[src/rtl/grid_renderer.sv]
// grid_renderer: two-stage pipeline mapping VGA pixel coordinates to board-cell colours with a frame-latched cursor.
// Optional cursor blinking is built when GRID_RENDERER_CURSOR_BLINK_EN is defined; otherwise the cursor is always visible.
module grid_renderer #(
    parameter int          COLS         = 8,
    parameter int          ROWS         = 8,
    parameter int          STATE_W      = 4,
    parameter int          X_OFF        = 11,
    parameter int          Y_OFF        = 6,
    parameter int          PITCH_X      = 60,
    parameter int          PITCH_Y      = 60,
    parameter int          CELL_W       = 49,
    parameter int          CELL_H       = 49,
    parameter int          BLINK_FRAMES = 30,
    parameter logic [23:0] COLOR_BG     = 24'hffffff,
    parameter logic [23:0] COLOR_CUR    = 24'h025e33,
    parameter logic [23:0] COLOR_S0     = 24'h4a004a,
    parameter logic [23:0] COLOR_S1     = 24'hff0000,
    parameter logic [23:0] COLOR_S2     = 24'h0000ff,
    parameter logic [23:0] COLOR_SX     = 24'h4a004a
) (
    input  logic                          clk,
    input  logic                          rst_n,
    input  logic [9:0]                    x,
    input  logic [9:0]                    y,
    input  logic                          pix_valid,
    input  logic                          hsync_i,
    input  logic                          vsync_i,
    input  logic                          frame_tick,
    input  logic [$clog2(COLS)-1:0]       cur_x,
    input  logic [$clog2(ROWS)-1:0]       cur_y,
    input  logic [COLS*ROWS*STATE_W-1:0]  board,
    output logic [23:0]                   color,
    output logic                          pix_valid_o,
    output logic                          hsync_o,
    output logic                          vsync_o
);

    localparam int CX_W = $clog2(COLS);
    localparam int CY_W = $clog2(ROWS);

    if (COLS < 2 || ROWS < 2 || CELL_W > PITCH_X || CELL_H > PITCH_Y || BLINK_FRAMES < 1) begin : g_bad_params
        $error("grid_renderer: illegal parameter combination");
    end

    // Cell bounds are elaborated as 12-bit constants so the comparisons never overflow.
    function automatic logic [11:0] col_lo(input int c);
        return 12'(X_OFF + c * PITCH_X);
    endfunction

    function automatic logic [11:0] col_hi(input int c);
        return 12'(X_OFF + c * PITCH_X + CELL_W - 1);
    endfunction

    function automatic logic [11:0] row_lo(input int r);
        return 12'(Y_OFF + r * PITCH_Y);
    endfunction

    function automatic logic [11:0] row_hi(input int r);
        return 12'(Y_OFF + r * PITCH_Y + CELL_H - 1);
    endfunction

    function automatic logic [23:0] palette(input logic [STATE_W-1:0] s);
        case (int'(s))
            0:       return COLOR_S0;
            1:       return COLOR_S1;
            2:       return COLOR_S2;
            default: return COLOR_SX;
        endcase
    endfunction

    logic [11:0]           x_w;
    logic [11:0]           y_w;
    logic                  col_hit;
    logic                  row_hit;
    logic [CX_W-1:0]       col_idx;
    logic [CY_W-1:0]       row_idx;

    logic                  inside_p1;
    logic [CX_W-1:0]       col_p1;
    logic [CY_W-1:0]       row_p1;
    logic                  vld_p1;
    logic                  hsync_p1;
    logic                  vsync_p1;

    logic [23:0]           color_p2;
    logic                  vld_p2;
    logic                  hsync_p2;
    logic                  vsync_p2;

    logic [CX_W-1:0]       cur_x_lat;
    logic [CY_W-1:0]       cur_y_lat;
    logic                  cur_chg;
    logic                  blink_phase;
    logic                  cur_on;
    logic                  cursor_hit;
    logic [STATE_W-1:0]    cell_state;
    logic [23:0]           color_d;

    assign x_w = {2'b00, x};
    assign y_w = {2'b00, y};

    // Stage 0: one comparator pair per column and per row; cells never overlap.
    always_comb begin
        col_hit = 1'b0;
        col_idx = '0;
        for (int c = 0; c < COLS; c++) begin
            if (x_w >= col_lo(c) && x_w <= col_hi(c)) begin
                col_hit = 1'b1;
                col_idx = CX_W'(c);
            end
        end
    end

    always_comb begin
        row_hit = 1'b0;
        row_idx = '0;
        for (int r = 0; r < ROWS; r++) begin
            if (y_w >= row_lo(r) && y_w <= row_hi(r)) begin
                row_hit = 1'b1;
                row_idx = CY_W'(r);
            end
        end
    end

    // Stage 1: hit flags, cell indices, valid and syncs.
    always_ff @(posedge clk or negedge rst_n) begin
        if (!rst_n) begin
            inside_p1 <= 1'b0;
            col_p1    <= '0;
            row_p1    <= '0;
            vld_p1    <= 1'b0;
            hsync_p1  <= 1'b1;
            vsync_p1  <= 1'b1;
        end else begin
            inside_p1 <= col_hit && row_hit;
            col_p1    <= col_idx;
            row_p1    <= row_idx;
            vld_p1    <= pix_valid;
            hsync_p1  <= hsync_i;
            vsync_p1  <= vsync_i;
        end
    end

    // Cursor only moves on frame_tick so it never tears within a frame.
    assign cur_chg = (cur_x != cur_x_lat) || (cur_y != cur_y_lat);

    always_ff @(posedge clk or negedge rst_n) begin
        if (!rst_n) begin
            cur_x_lat <= '0;
            cur_y_lat <= '0;
        end else if (frame_tick && cur_chg) begin
            cur_x_lat <= cur_x;
            cur_y_lat <= cur_y;
        end
    end

`ifdef GRID_RENDERER_CURSOR_BLINK_EN
    localparam int BLINK_W = (BLINK_FRAMES > 1) ? $clog2(BLINK_FRAMES) : 1;

    logic [BLINK_W-1:0] blink_cnt;

    // A moved cursor restarts the blink cycle in the visible phase.
    always_ff @(posedge clk or negedge rst_n) begin
        if (!rst_n) begin
            blink_cnt   <= '0;
            blink_phase <= 1'b1;
        end else if (frame_tick) begin
            if (cur_chg) begin
                blink_cnt   <= '0;
                blink_phase <= 1'b1;
            end else if (blink_cnt == BLINK_W'(BLINK_FRAMES - 1)) begin
                blink_cnt   <= '0;
                blink_phase <= ~blink_phase;
            end else begin
                blink_cnt   <= blink_cnt + 1'b1;
            end
        end
    end
`else
    assign blink_phase = 1'b1;
`endif

    // Board is sampled live here; a mid-frame board write may tear the picture.
    always_comb begin
        cur_on     = blink_phase && (int'(cur_x_lat) < COLS) && (int'(cur_y_lat) < ROWS);
        cursor_hit = cur_on && (col_p1 == cur_x_lat) && (row_p1 == cur_y_lat);
        cell_state = board[(int'(col_p1) * ROWS + int'(row_p1)) * STATE_W +: STATE_W];
        if (!vld_p1) begin
            color_d = 24'h000000;
        end else if (!inside_p1) begin
            color_d = COLOR_BG;
        end else if (cursor_hit) begin
            color_d = COLOR_CUR;
        end else begin
            color_d = palette(cell_state);
        end
    end

    // Stage 2: registered colour and aligned valid/syncs.
    always_ff @(posedge clk or negedge rst_n) begin
        if (!rst_n) begin
            color_p2 <= 24'h000000;
            vld_p2   <= 1'b0;
            hsync_p2 <= 1'b1;
            vsync_p2 <= 1'b1;
        end else begin
            color_p2 <= color_d;
            vld_p2   <= vld_p1;
            hsync_p2 <= hsync_p1;
            vsync_p2 <= vsync_p1;
        end
    end

    assign color       = color_p2;
    assign pix_valid_o = vld_p2;
    assign hsync_o     = hsync_p2;
    assign vsync_o     = vsync_p2;

endmodule

[config.mk]
export PLATFORM = ihp-sg13g2
export DESIGN_NAME = grid_renderer
export DESIGN_NICKNAME = d
export VERILOG_FILES = /design/src/rtl/grid_renderer.sv
export SDC_FILE = /design/constraint.sdc
export NUM_CORES = 1
export LEC_CHECK = 0
export BUFFER_PORTS_ARGS = -buffer_cell sg13g2_buf_2
export CORE_ASPECT_RATIO = 1.75
export CORE_MARGIN = 25
export CORE_UTILIZATION = 45
export CTS_BUF_LIST = sg13g2_buf_8
export DETAILED_ROUTE_END_ITERATION = 10
export PLACE_DENSITY = 0.89
export SYNTH_ARGS = -nofsm -noshare
export SYNTH_HDL_FRONTEND = slang
export SYNTH_SLANG_ARGS = --single-unit
[constraint.sdc]
create_clock -name clk -period 1.75 [get_ports clk]
set_clock_uncertainty 0.1 [all_clocks]
set_input_delay 0 -clock clk [delete_from_list [all_inputs] [get_ports clk]]
set_output_delay 0 -clock clk [all_outputs]
set_load 0.05 [all_outputs]
==> results of run 1 <==
-- cells by family (layout without fill, tap and decap cells) --
family                 Yosys count  count (layout)  share of synthesized area
AND/OR/NAND/NOR                238             238                      0.316
multiplexers                    47              47                      0.211
flip-flops                      28              28                      0.199
XOR/XNOR                         6               6                     0.0127
buffers and inverters           77             413                      0.128
AO/OA/AOI/OAI                   88              88                      0.132
-- power by group through the flow --
stage	registers [mW]	logic (mW)	clock network, mW
2_1_floorplan	0.978	0.644	0
3_3_place_gp	0.953	0.988	0
3_5_place_dp	0.956	1.02	0
4_1_cts	0.950	1.03	0.348
5_1_grt	0.958	1.14	0.369
6_report	0.953	1.07	0.342
-- worst paths after layout --
kind / cells after the start / slack [ns] / endpoint / start
worst max-delay path: 10 / 0.04 / color[21] / row_p1[2]
worst min-delay path: 3 / 0.01 / col_p1[2] / x[9]
worst max register to register: 10 / 0.04 / color[21] / row_p1[2]
worst min register to register: 0 / 0.09 / hsync_o / hsync_p1
max in group asynchronous: 4 / 0.66 / cur_y_lat[1] / rst_n
min in group asynchronous: 2 / 0.35 / pix_valid_o / rst_n
-- worst max-delay path, cell delays in order (launching register included) --
cell and delay, ns:
dfrbpq_2 0.22, buf_8 0.10, buf_1 0.08, nor3_1 0.14
nor3_1 0.09, a22oi_1 0.09, nand4_1 0.16, o21ai_1 0.16
nand4_1 0.16, nor3_2 0.16, a21o_1 0.13
-- metal layers --
metal	vias to the layer above	global-route usage
Metal5	-	0
Metal4	4	0.0167
Metal3	389	0.187
Metal2	2496	0.310
Metal1	2482	-
-- layout by cell type, fill, tap and decap left out, types with 2 or more instances in the layout --
master           n
xnor2_1          2
buf_8            9
nand4_1          7
or3_1           18
and3_1           2
and4_1           3
nand2b_1         8
and2_1          13
nor2b_2          2
xor2_1           4
a22oi_1         19
buf_4            7
a221oi_1        10
nand3_1         25
nor2_1          59
inv_2            4
mux2_1          17
nor4_1          17
dlygate4sd3_1   10
mux4_1          30
nand2_1         18
a21o_1           6
nor2_2           2
nor2b_1          9
nor3_2           4
a21oi_1         23
buf_1           37
nor3_1          21
buf_2          323
dfrbpq_2         3
inv_1           22
o21ai_1         30
or2_1           24
dfrbpq_1        25
-- stage by stage --
step                utilization  power [mW]  instances
finish                    0.674        2.37        820
CTS                       0.664        2.33        818
global route              0.674        2.46        820
global placement          0.645        1.94        803
floorplan                     -        1.62        484
detailed placement        0.645        1.97        803
-- area by class of cell --
class                      count  area (um^2)
multi-input combinational    379         4670
sequential                    28         1380
fill                         732         4790
clock buffer                   5          118
inverter                      26          149
timing repair buffer         382         3600
-- timing repair --
action                     CTS  global route
gates resized for setup      0            25
hold buffers                10             0
setup endpoints to repair    0             7
setup buffers                0             2
hold endpoints to repair    13             0
-- state kept, by name, indices dropped and copies added (netlist names) --
register     flops
col_p1           3
color            9
cur_x_lat        3
cur_y_lat        3
hsync_o          1
hsync_p1         1
inside_p1        1
pix_valid_o      1
row_p1           3
vld_p1           1
vsync_o          1
vsync_p1         1
==> metrics.txt, run 1 <==
outcome=complete, no violations; Tot GR Track Use=0.125; syn_nets=772; Via density=6.55; clock network power share=0.144; yosys warns=1; Reg clk slew, reported paths=0.03 ns; CP startpoint kind=flip-flop; switching power=0.689 mW; critical path type=flip-flop to flip-flop; DR WL Metal3=12700 um; Yosys top cell area share=0.199; synth cell count leaders=61 x nor2_1, 32 x buf_1, 30 x mux4_1, 30 x o21ai_1, 28 x dfrbpq_1; Slew @ Worst Pin=0.290 ns; Area Growth Syn to Fin=44.2%; DRT Pass-1 Iters=5; drt total wl=29500 um; critical path peak fanout=4; H-tree Lvls=2; FF+latch count, synth=28; Worst-Skew Late Latency=0.14 ns; crit path time final=1.71 ns; Leak=377 nW; first-pass GRT wire length=40700 um; arrival time at the worst endpoint=1.63 ns; Mapped Area=6880 um^2; max-fanout violation count=0; CTS buffer count=5; pin count of the biggest net entering global routing=9; most frequent cell after synthesis=nor2_1; worst hold path type=input pin to flip-flop; Setup WS post-layout=0.0432 ns; ANT cells=0; Unique masters post-synth=36; highest routed layer=Metal5; std cell rows=42; die width=143 um; routability cong.=0.653; cell area after layout=9920 um^2; Final setup violation count=0; Critical Path RT=1.68 ns; CTS root buffer=buf_8; Reg power frac=0.402; input/output buffers=314; FMAX=586 MHz; Switching Share=0.290; placed cell areas=9490 um^2; CTS tree=done; Post-Synthesis Cells=484; top area cells in the synthesized netlist=dfrbpq_1 20%, mux4_1 17%, nor2_1 6.4%; Main synth FF type=dfrbpq_1; Post-DRT Antenna Nets=0; Max clock buf depth=2; I/O pin cnt=315; WHS=0.0137 ns; Synth Area per Inst=14.2 um^2; vias in the first global route=5086; initial antenna violation count=0; fraction of layout cells with a size suffix above 1=0.438; combinational power share=0.453; Metal4 wire len=2760 um; Layout Nets=1110; DIE AREA=30600 um^2; total clock sinks=28; # Taps=0; sequential share of the synthesized area=0.199; DRT iter0 DRCs=631; power per cell area=239 nW/um^2; CP endpoint kind=flip-flop; Pint=1.68 mW; RSZ-0062 raised after global routing=yes; setup_tns=0 ns; Initial Util=0.468; Max Slew Vio Count=0; Overflow after GRT=0; crit share post-route=0.975; Avg WL per Cell=36.0 um; hpwl dp=26000 um; endpoints failing hold=0; number of max-cap violations=0; Die Span Y=214 um; peak supply drop=0.00183 V; dominant cell type by area after synthesis=dfrbpq_1; Metal2 WL=14000 um; via count=5371; Place WS=0.0282 ns; Max-slew headroom=0.885; Core Area=14700 um^2; # DRC=0
Note: power is estimated with default switching activity, not from simulation.
==> inputs of run 2 (changes only) <==
clock period = 1.8 ns   (was 1.75 ns; I/O delays follow)
==> run 2 against run 1 <==
Effect of this change:
- final area shrank 0.99%
- total power fell by 3.6%
- largest power group unchanged
- sequential share of layout area grew 0.10 points
==> metrics.txt, run 2 (synthesis results as in run 1) <==
outcome=complete, no violations; Tot GR Track Use=0.124; ANT cells=0; clock network power share=0.147; CP endpoint kind=flip-flop; Leak=380 nW; Core Area=14700 um^2; Max Slew Vio Count=0; total clock sinks=28; Die Span Y=214 um; combinational power share=0.449; most frequent cells in the layout=324 x buf_2, 60 x nor2_1, 37 x buf_1; via count=5311; routability cong.=0.652; fin cells=819; Layout Nets=1109; CTS buffer count=5; Critical Path RT=1.72 ns; Critical path destination=color[7]; arrival time at the worst endpoint=1.65 ns; worst hold path type=input pin to flip-flop; first-pass GRT wire length=40300 um; Max-slew headroom=0.902; crit path time final=1.72 ns; Switching Share=0.290; Metal2 WL=13700 um; vias in the first global route=5042; Initial Util=0.468; reg2reg path depth=8; critical path peak fanout=8; Via density=6.48; H-tree Lvls=2; power per cell area=233 nW/um^2; Final setup violation count=0; peak supply drop=0.00296 V; Reg power frac=0.404; Area Growth Syn to Fin=42.8%; Worst-Skew Late Latency=0.14 ns; DRT iter0 DRCs=506; switching power=0.662 mW; initial antenna violation count=0; CTS root buffer=buf_8; post-layout power=2.28 mW; hpwl dp=25700 um; r2r setup slk=0.08 ns; Min-Delay Path Depth=3; Max clock buf depth=2; DRT Pass-1 Iters=5; Overflow after GRT=0; fraction of layout cells with a size suffix above 1=0.427; max FFs per register=9; I/O pin cnt=315; input/output buffers=314; # Taps=0; std cell rows=42; crit share post-route=0.958; die width=143 um; pin count of the biggest net entering global routing=9; crit path launch=row_p1[2]; post-placement cell count=802; Metal4 wire len=2420 um; Avg WL per Cell=35.2 um; max-fanout violation count=0; CTS tree=done; critical path type=flip-flop to flip-flop; commonest non-fill, non-tap cell in the layout=buf_2; DR WL Metal3=12700 um; setup_tns=0 ns; CP startpoint kind=flip-flop; drt total wl=28800 um; endpoints failing hold=0; Pint=1.62 mW; number of max-cap violations=0; R2R Path Start=row_p1[2]; # DRC=0; Post-DRT Antenna Nets=0; DIE AREA=30600 um^2; FMAX=580 MHz; Slew @ Worst Pin=0.246 ns; Reg clk slew, reported paths=0.03 ns; worst reg2reg endpoint=color[7]
run 2: cell types whose count changed in the layout (fill, tap and decap cells not counted), sizes merged:
cell  delta
buf      -1
run 2: cell type report:
class	instances	area [um^2]
Inverter	26	145
Sequential cell	28	1370
Fill cell	757	4890
Clock buffer	5	118
Multi-Input combinational cell	379	4640
Timing Repair Buffer	381	3540
run 2: repair_timing:
action                                  in CTS  in global routing
hold endpoints to repair                    13                  0
hold buffers                                10                  0
resized for setup                            0                 13
setup buffers                                0                  2
endpoints found under the setup margin       0                  7
run 2: stage by stage:
| stage | utilization | setup slack [ns] | area [um^2] | hold slack [ns] |
|---|---|---|---|---|
| 6_report | 0.668 | 0.0762 | 9820 | 0.00483 |
| 5_1_grt | 0.668 | -0.0147 | 9820 | 0.0109 |
| 2_1_floorplan | - | 0.264 | 6880 | -0.0678 |
| 4_1_cts | 0.663 | 0.0633 | 9760 | 0.00169 |
| 3_3_place_gp | 0.644 | 0.101 | 9480 | -0.00675 |
| 3_5_place_dp | 0.644 | 0.0817 | 9480 | -0.00749 |
run 2: worst min-delay path by stage:
stage	start	end	slack, ns
after floorplan	pix_valid	vld_p1	-0.07
after global placement	pix_valid	vld_p1	-0.007
after detailed placement	pix_valid	vld_p1	-0.007
after CTS	x[9]	col_p1[2]	0.002
after global routing	x[9]	col_p1[2]	0.01
final	x[9]	col_p1[2]	0.005
run 2: worst max-delay path, stage by stage, from the launching register on:
cell      delay (ns)
dfrbpq_1        0.20
buf_8           0.11
buf_4           0.13
mux4_1          0.25
a221oi_1        0.19
a221oi_1        0.12
a221oi_1        0.18
and3_2          0.21
a21o_1          0.11
run 2: layer usage:
layer / global-route usage / vias to the layer above / part of all wire
Metal1: - / 2480 / -
Metal2: 0.307 / 2468 / 0.47
Metal3: 0.189 / 359 / 0.44
Metal4: 0.0129 / 4 / 0.084
Metal5: 0.000959 / - / 0.0020
run 2: power by group through the flow:
stage / logic (mW) / clock network (mW) / registers, mW
finish: 1.03 / 0.335 / 0.924
global placement: 0.958 / 0 / 0.925
floorplan: 0.626 / 0 / 0.951
CTS: 1.00 / 0.341 / 0.922
global route: 1.09 / 0.361 / 0.929
detailed placement: 0.985 / 0 / 0.928
==> inputs of run 3 (changes only) <==
CELL_PAD_IN_SITES_DETAIL_PLACEMENT = 0   (was not set)
CELL_PAD_IN_SITES_GLOBAL_PLACEMENT = 1   (was not set)
CORE_UTILIZATION = 32   (was 45)
==> run 3 against run 2 <==
Effect of this change:
- critical path depth is 2 higher
- total power increased by 1.7%
- via count is 8.0% lower
- sequential cell count stayed put
- routed wire length down 0.57%
- core utilization fell by 18 points
==> metrics.txt, run 3 (synthesis results as in run 1) <==
Area Growth Syn to Fin=46.4%; Max-slew headroom=0.884; number of max-cap violations=0; outcome=complete, no violations; worst hold path type=input pin to flip-flop; drt total wl=28700 um; WHS=0.0147 ns; # DRC=0; Tot GR Track Use=0.0950; CTS buffer count=5; commonest non-fill, non-tap cell in the layout=buf_2; initial antenna violation count=0; I/O pin cnt=315; H-tree Lvls=2; pin count of the biggest net entering global routing=9; crit path launch=row_p1[2]; crit share post-route=0.950; max FFs per register=9; peak supply drop=0.00295 V; crit path time final=1.71 ns; Die Span Y=244 um; power per cell area=231 nW/um^2; vias in the first global route=5021; DRT Pass-1 Iters=4; Slew @ Worst Pin=0.291 ns; Via density=5.91; Worst-Skew Late Latency=0.14 ns; CP startpoint kind=flip-flop; fraction of layout cells with a size suffix above 1=0.447; critical path type=flip-flop to flip-flop; ANT cells=0; die width=161 um; Avg WL per Cell=34.7 um; final core utilization=0.485; std cell rows=50; Max clock buf depth=2; Layout Nets=1116; CP endpoint kind=flip-flop; Storage cell area=1380 um^2; R2R Path Start=row_p1[2]; via count=4885; fillers=1315; Reg clk slew, reported paths=0.03 ns; total clock sinks=28; max-fanout violation count=0; Hold Crit Start=x[7]; input/output buffers=314; arrival time at the worst endpoint=1.63 ns; routability cong.=0.668; # Taps=0; Initial Util=0.331; FMAX=585 MHz; Overflow after GRT=0; post-placement cell count=801; critical path peak fanout=5; Core Area=20800 um^2; DRT iter0 DRCs=315; CTS root buffer=buf_8; CTS tree=done; Multi-input gate area=4730 um^2; first-pass GRT wire length=40000 um; endpoints failing hold=0; DIE AREA=39200 um^2; Leak=725 nW; Post-DRT Antenna Nets=0; post-layout power=2.32 mW; Critical Path RT=1.73 ns; Setup WS post-layout=0.0902 ns; RSZ-0062 raised after global routing=yes; Place WS=0.0234 ns; Max Slew Vio Count=0; hpwl dp=25800 um; fin cells=826; most frequent cells in the layout=325 x buf_2, 59 x nor2_1, 39 x buf_1; Final setup violation count=0
==> run 3: changes by cell type in the layout (fill, tap and decap cells not counted), moves of 2 or more <==
| cell | before | now |
|---|---|---|
| a21oi_1 | 23 | 20 |
| a21oi_2 | 0 | 3 |
| buf_8 | 8 | 16 |
| dfrbpq_1 | 27 | 25 |
| nor4_2 | 0 | 3 |
| nor4_1 | 18 | 15 |
| nor3_1 | 23 | 18 |
| buf_4 | 7 | 2 |
| buf_1 | 37 | 39 |
| nor3_2 | 2 | 7 |
| dfrbpq_2 | 1 | 3 |
==> run 3: cell type report <==
class                   count  area share
clock buffers               5      0.0117
repair buffers            388       0.367
multi-input cells         379       0.470
inverters                  26      0.0146
flip-flops and latches     28       0.137
==> run 3: metrics by stage <==
| step | instance area (um^2) | TNS (ns) |
|---|---|---|
| 6_report | 10100 | 0 |
| 3_3_place_gp | 9530 | 0 |
| 4_1_cts | 9820 | 0 |
| 5_1_grt | 10100 | -0.0587 |
| 2_1_floorplan | 6880 | 0 |
| 3_5_place_dp | 9530 | 0 |
==> run 3: metal layers <==
layer	wire length (um)	track usage
Metal2	14000	0.227
Metal3	13800	0.157
Metal5	0	0
Metal4	915	0.00420
==> run 3: final timing paths <==
check | endpoint | slack [ns] | depth (start not counted)
worst max-delay path | color[21] | 0.09 | 10
max in group asynchronous | row_p1[1] | 0.83 | 4
worst min register to register | vsync_o | 0.09 | 0
worst min-delay path | col_p1[1] | 0.01 | 3
worst max register to register | color[21] | 0.09 | 10
min in group asynchronous | hsync_o | 0.32 | 2
==> run 3: critical path: stages, from the launching register on <==
cell,delay (ns)
dfrbpq_2,0.21
buf_8,0.10
buf_8,0.07
nor2b_2,0.12
a221oi_1,0.10
o21ai_1,0.07
nand4_1,0.13
o21ai_1,0.18
nand4_1,0.18
nor3_2,0.18
a21o_1,0.15
==> run 3: power by group <==
group          switching, mW  internal (mW)  total, mW
clock network          0.131          0.205      0.336
logic                  0.514          0.552       1.07
registers             0.0292          0.893      0.922
==> run 3: what timing repair did <==
item                                   4_1_cts  5_1_grt
hold buffers                                11        0
pin swaps                                    1       14
setup endpoints to repair                    2        7
setup buffers                                0        9
endpoints found under the hold margin       14        0
gates resized for setup                      0       36
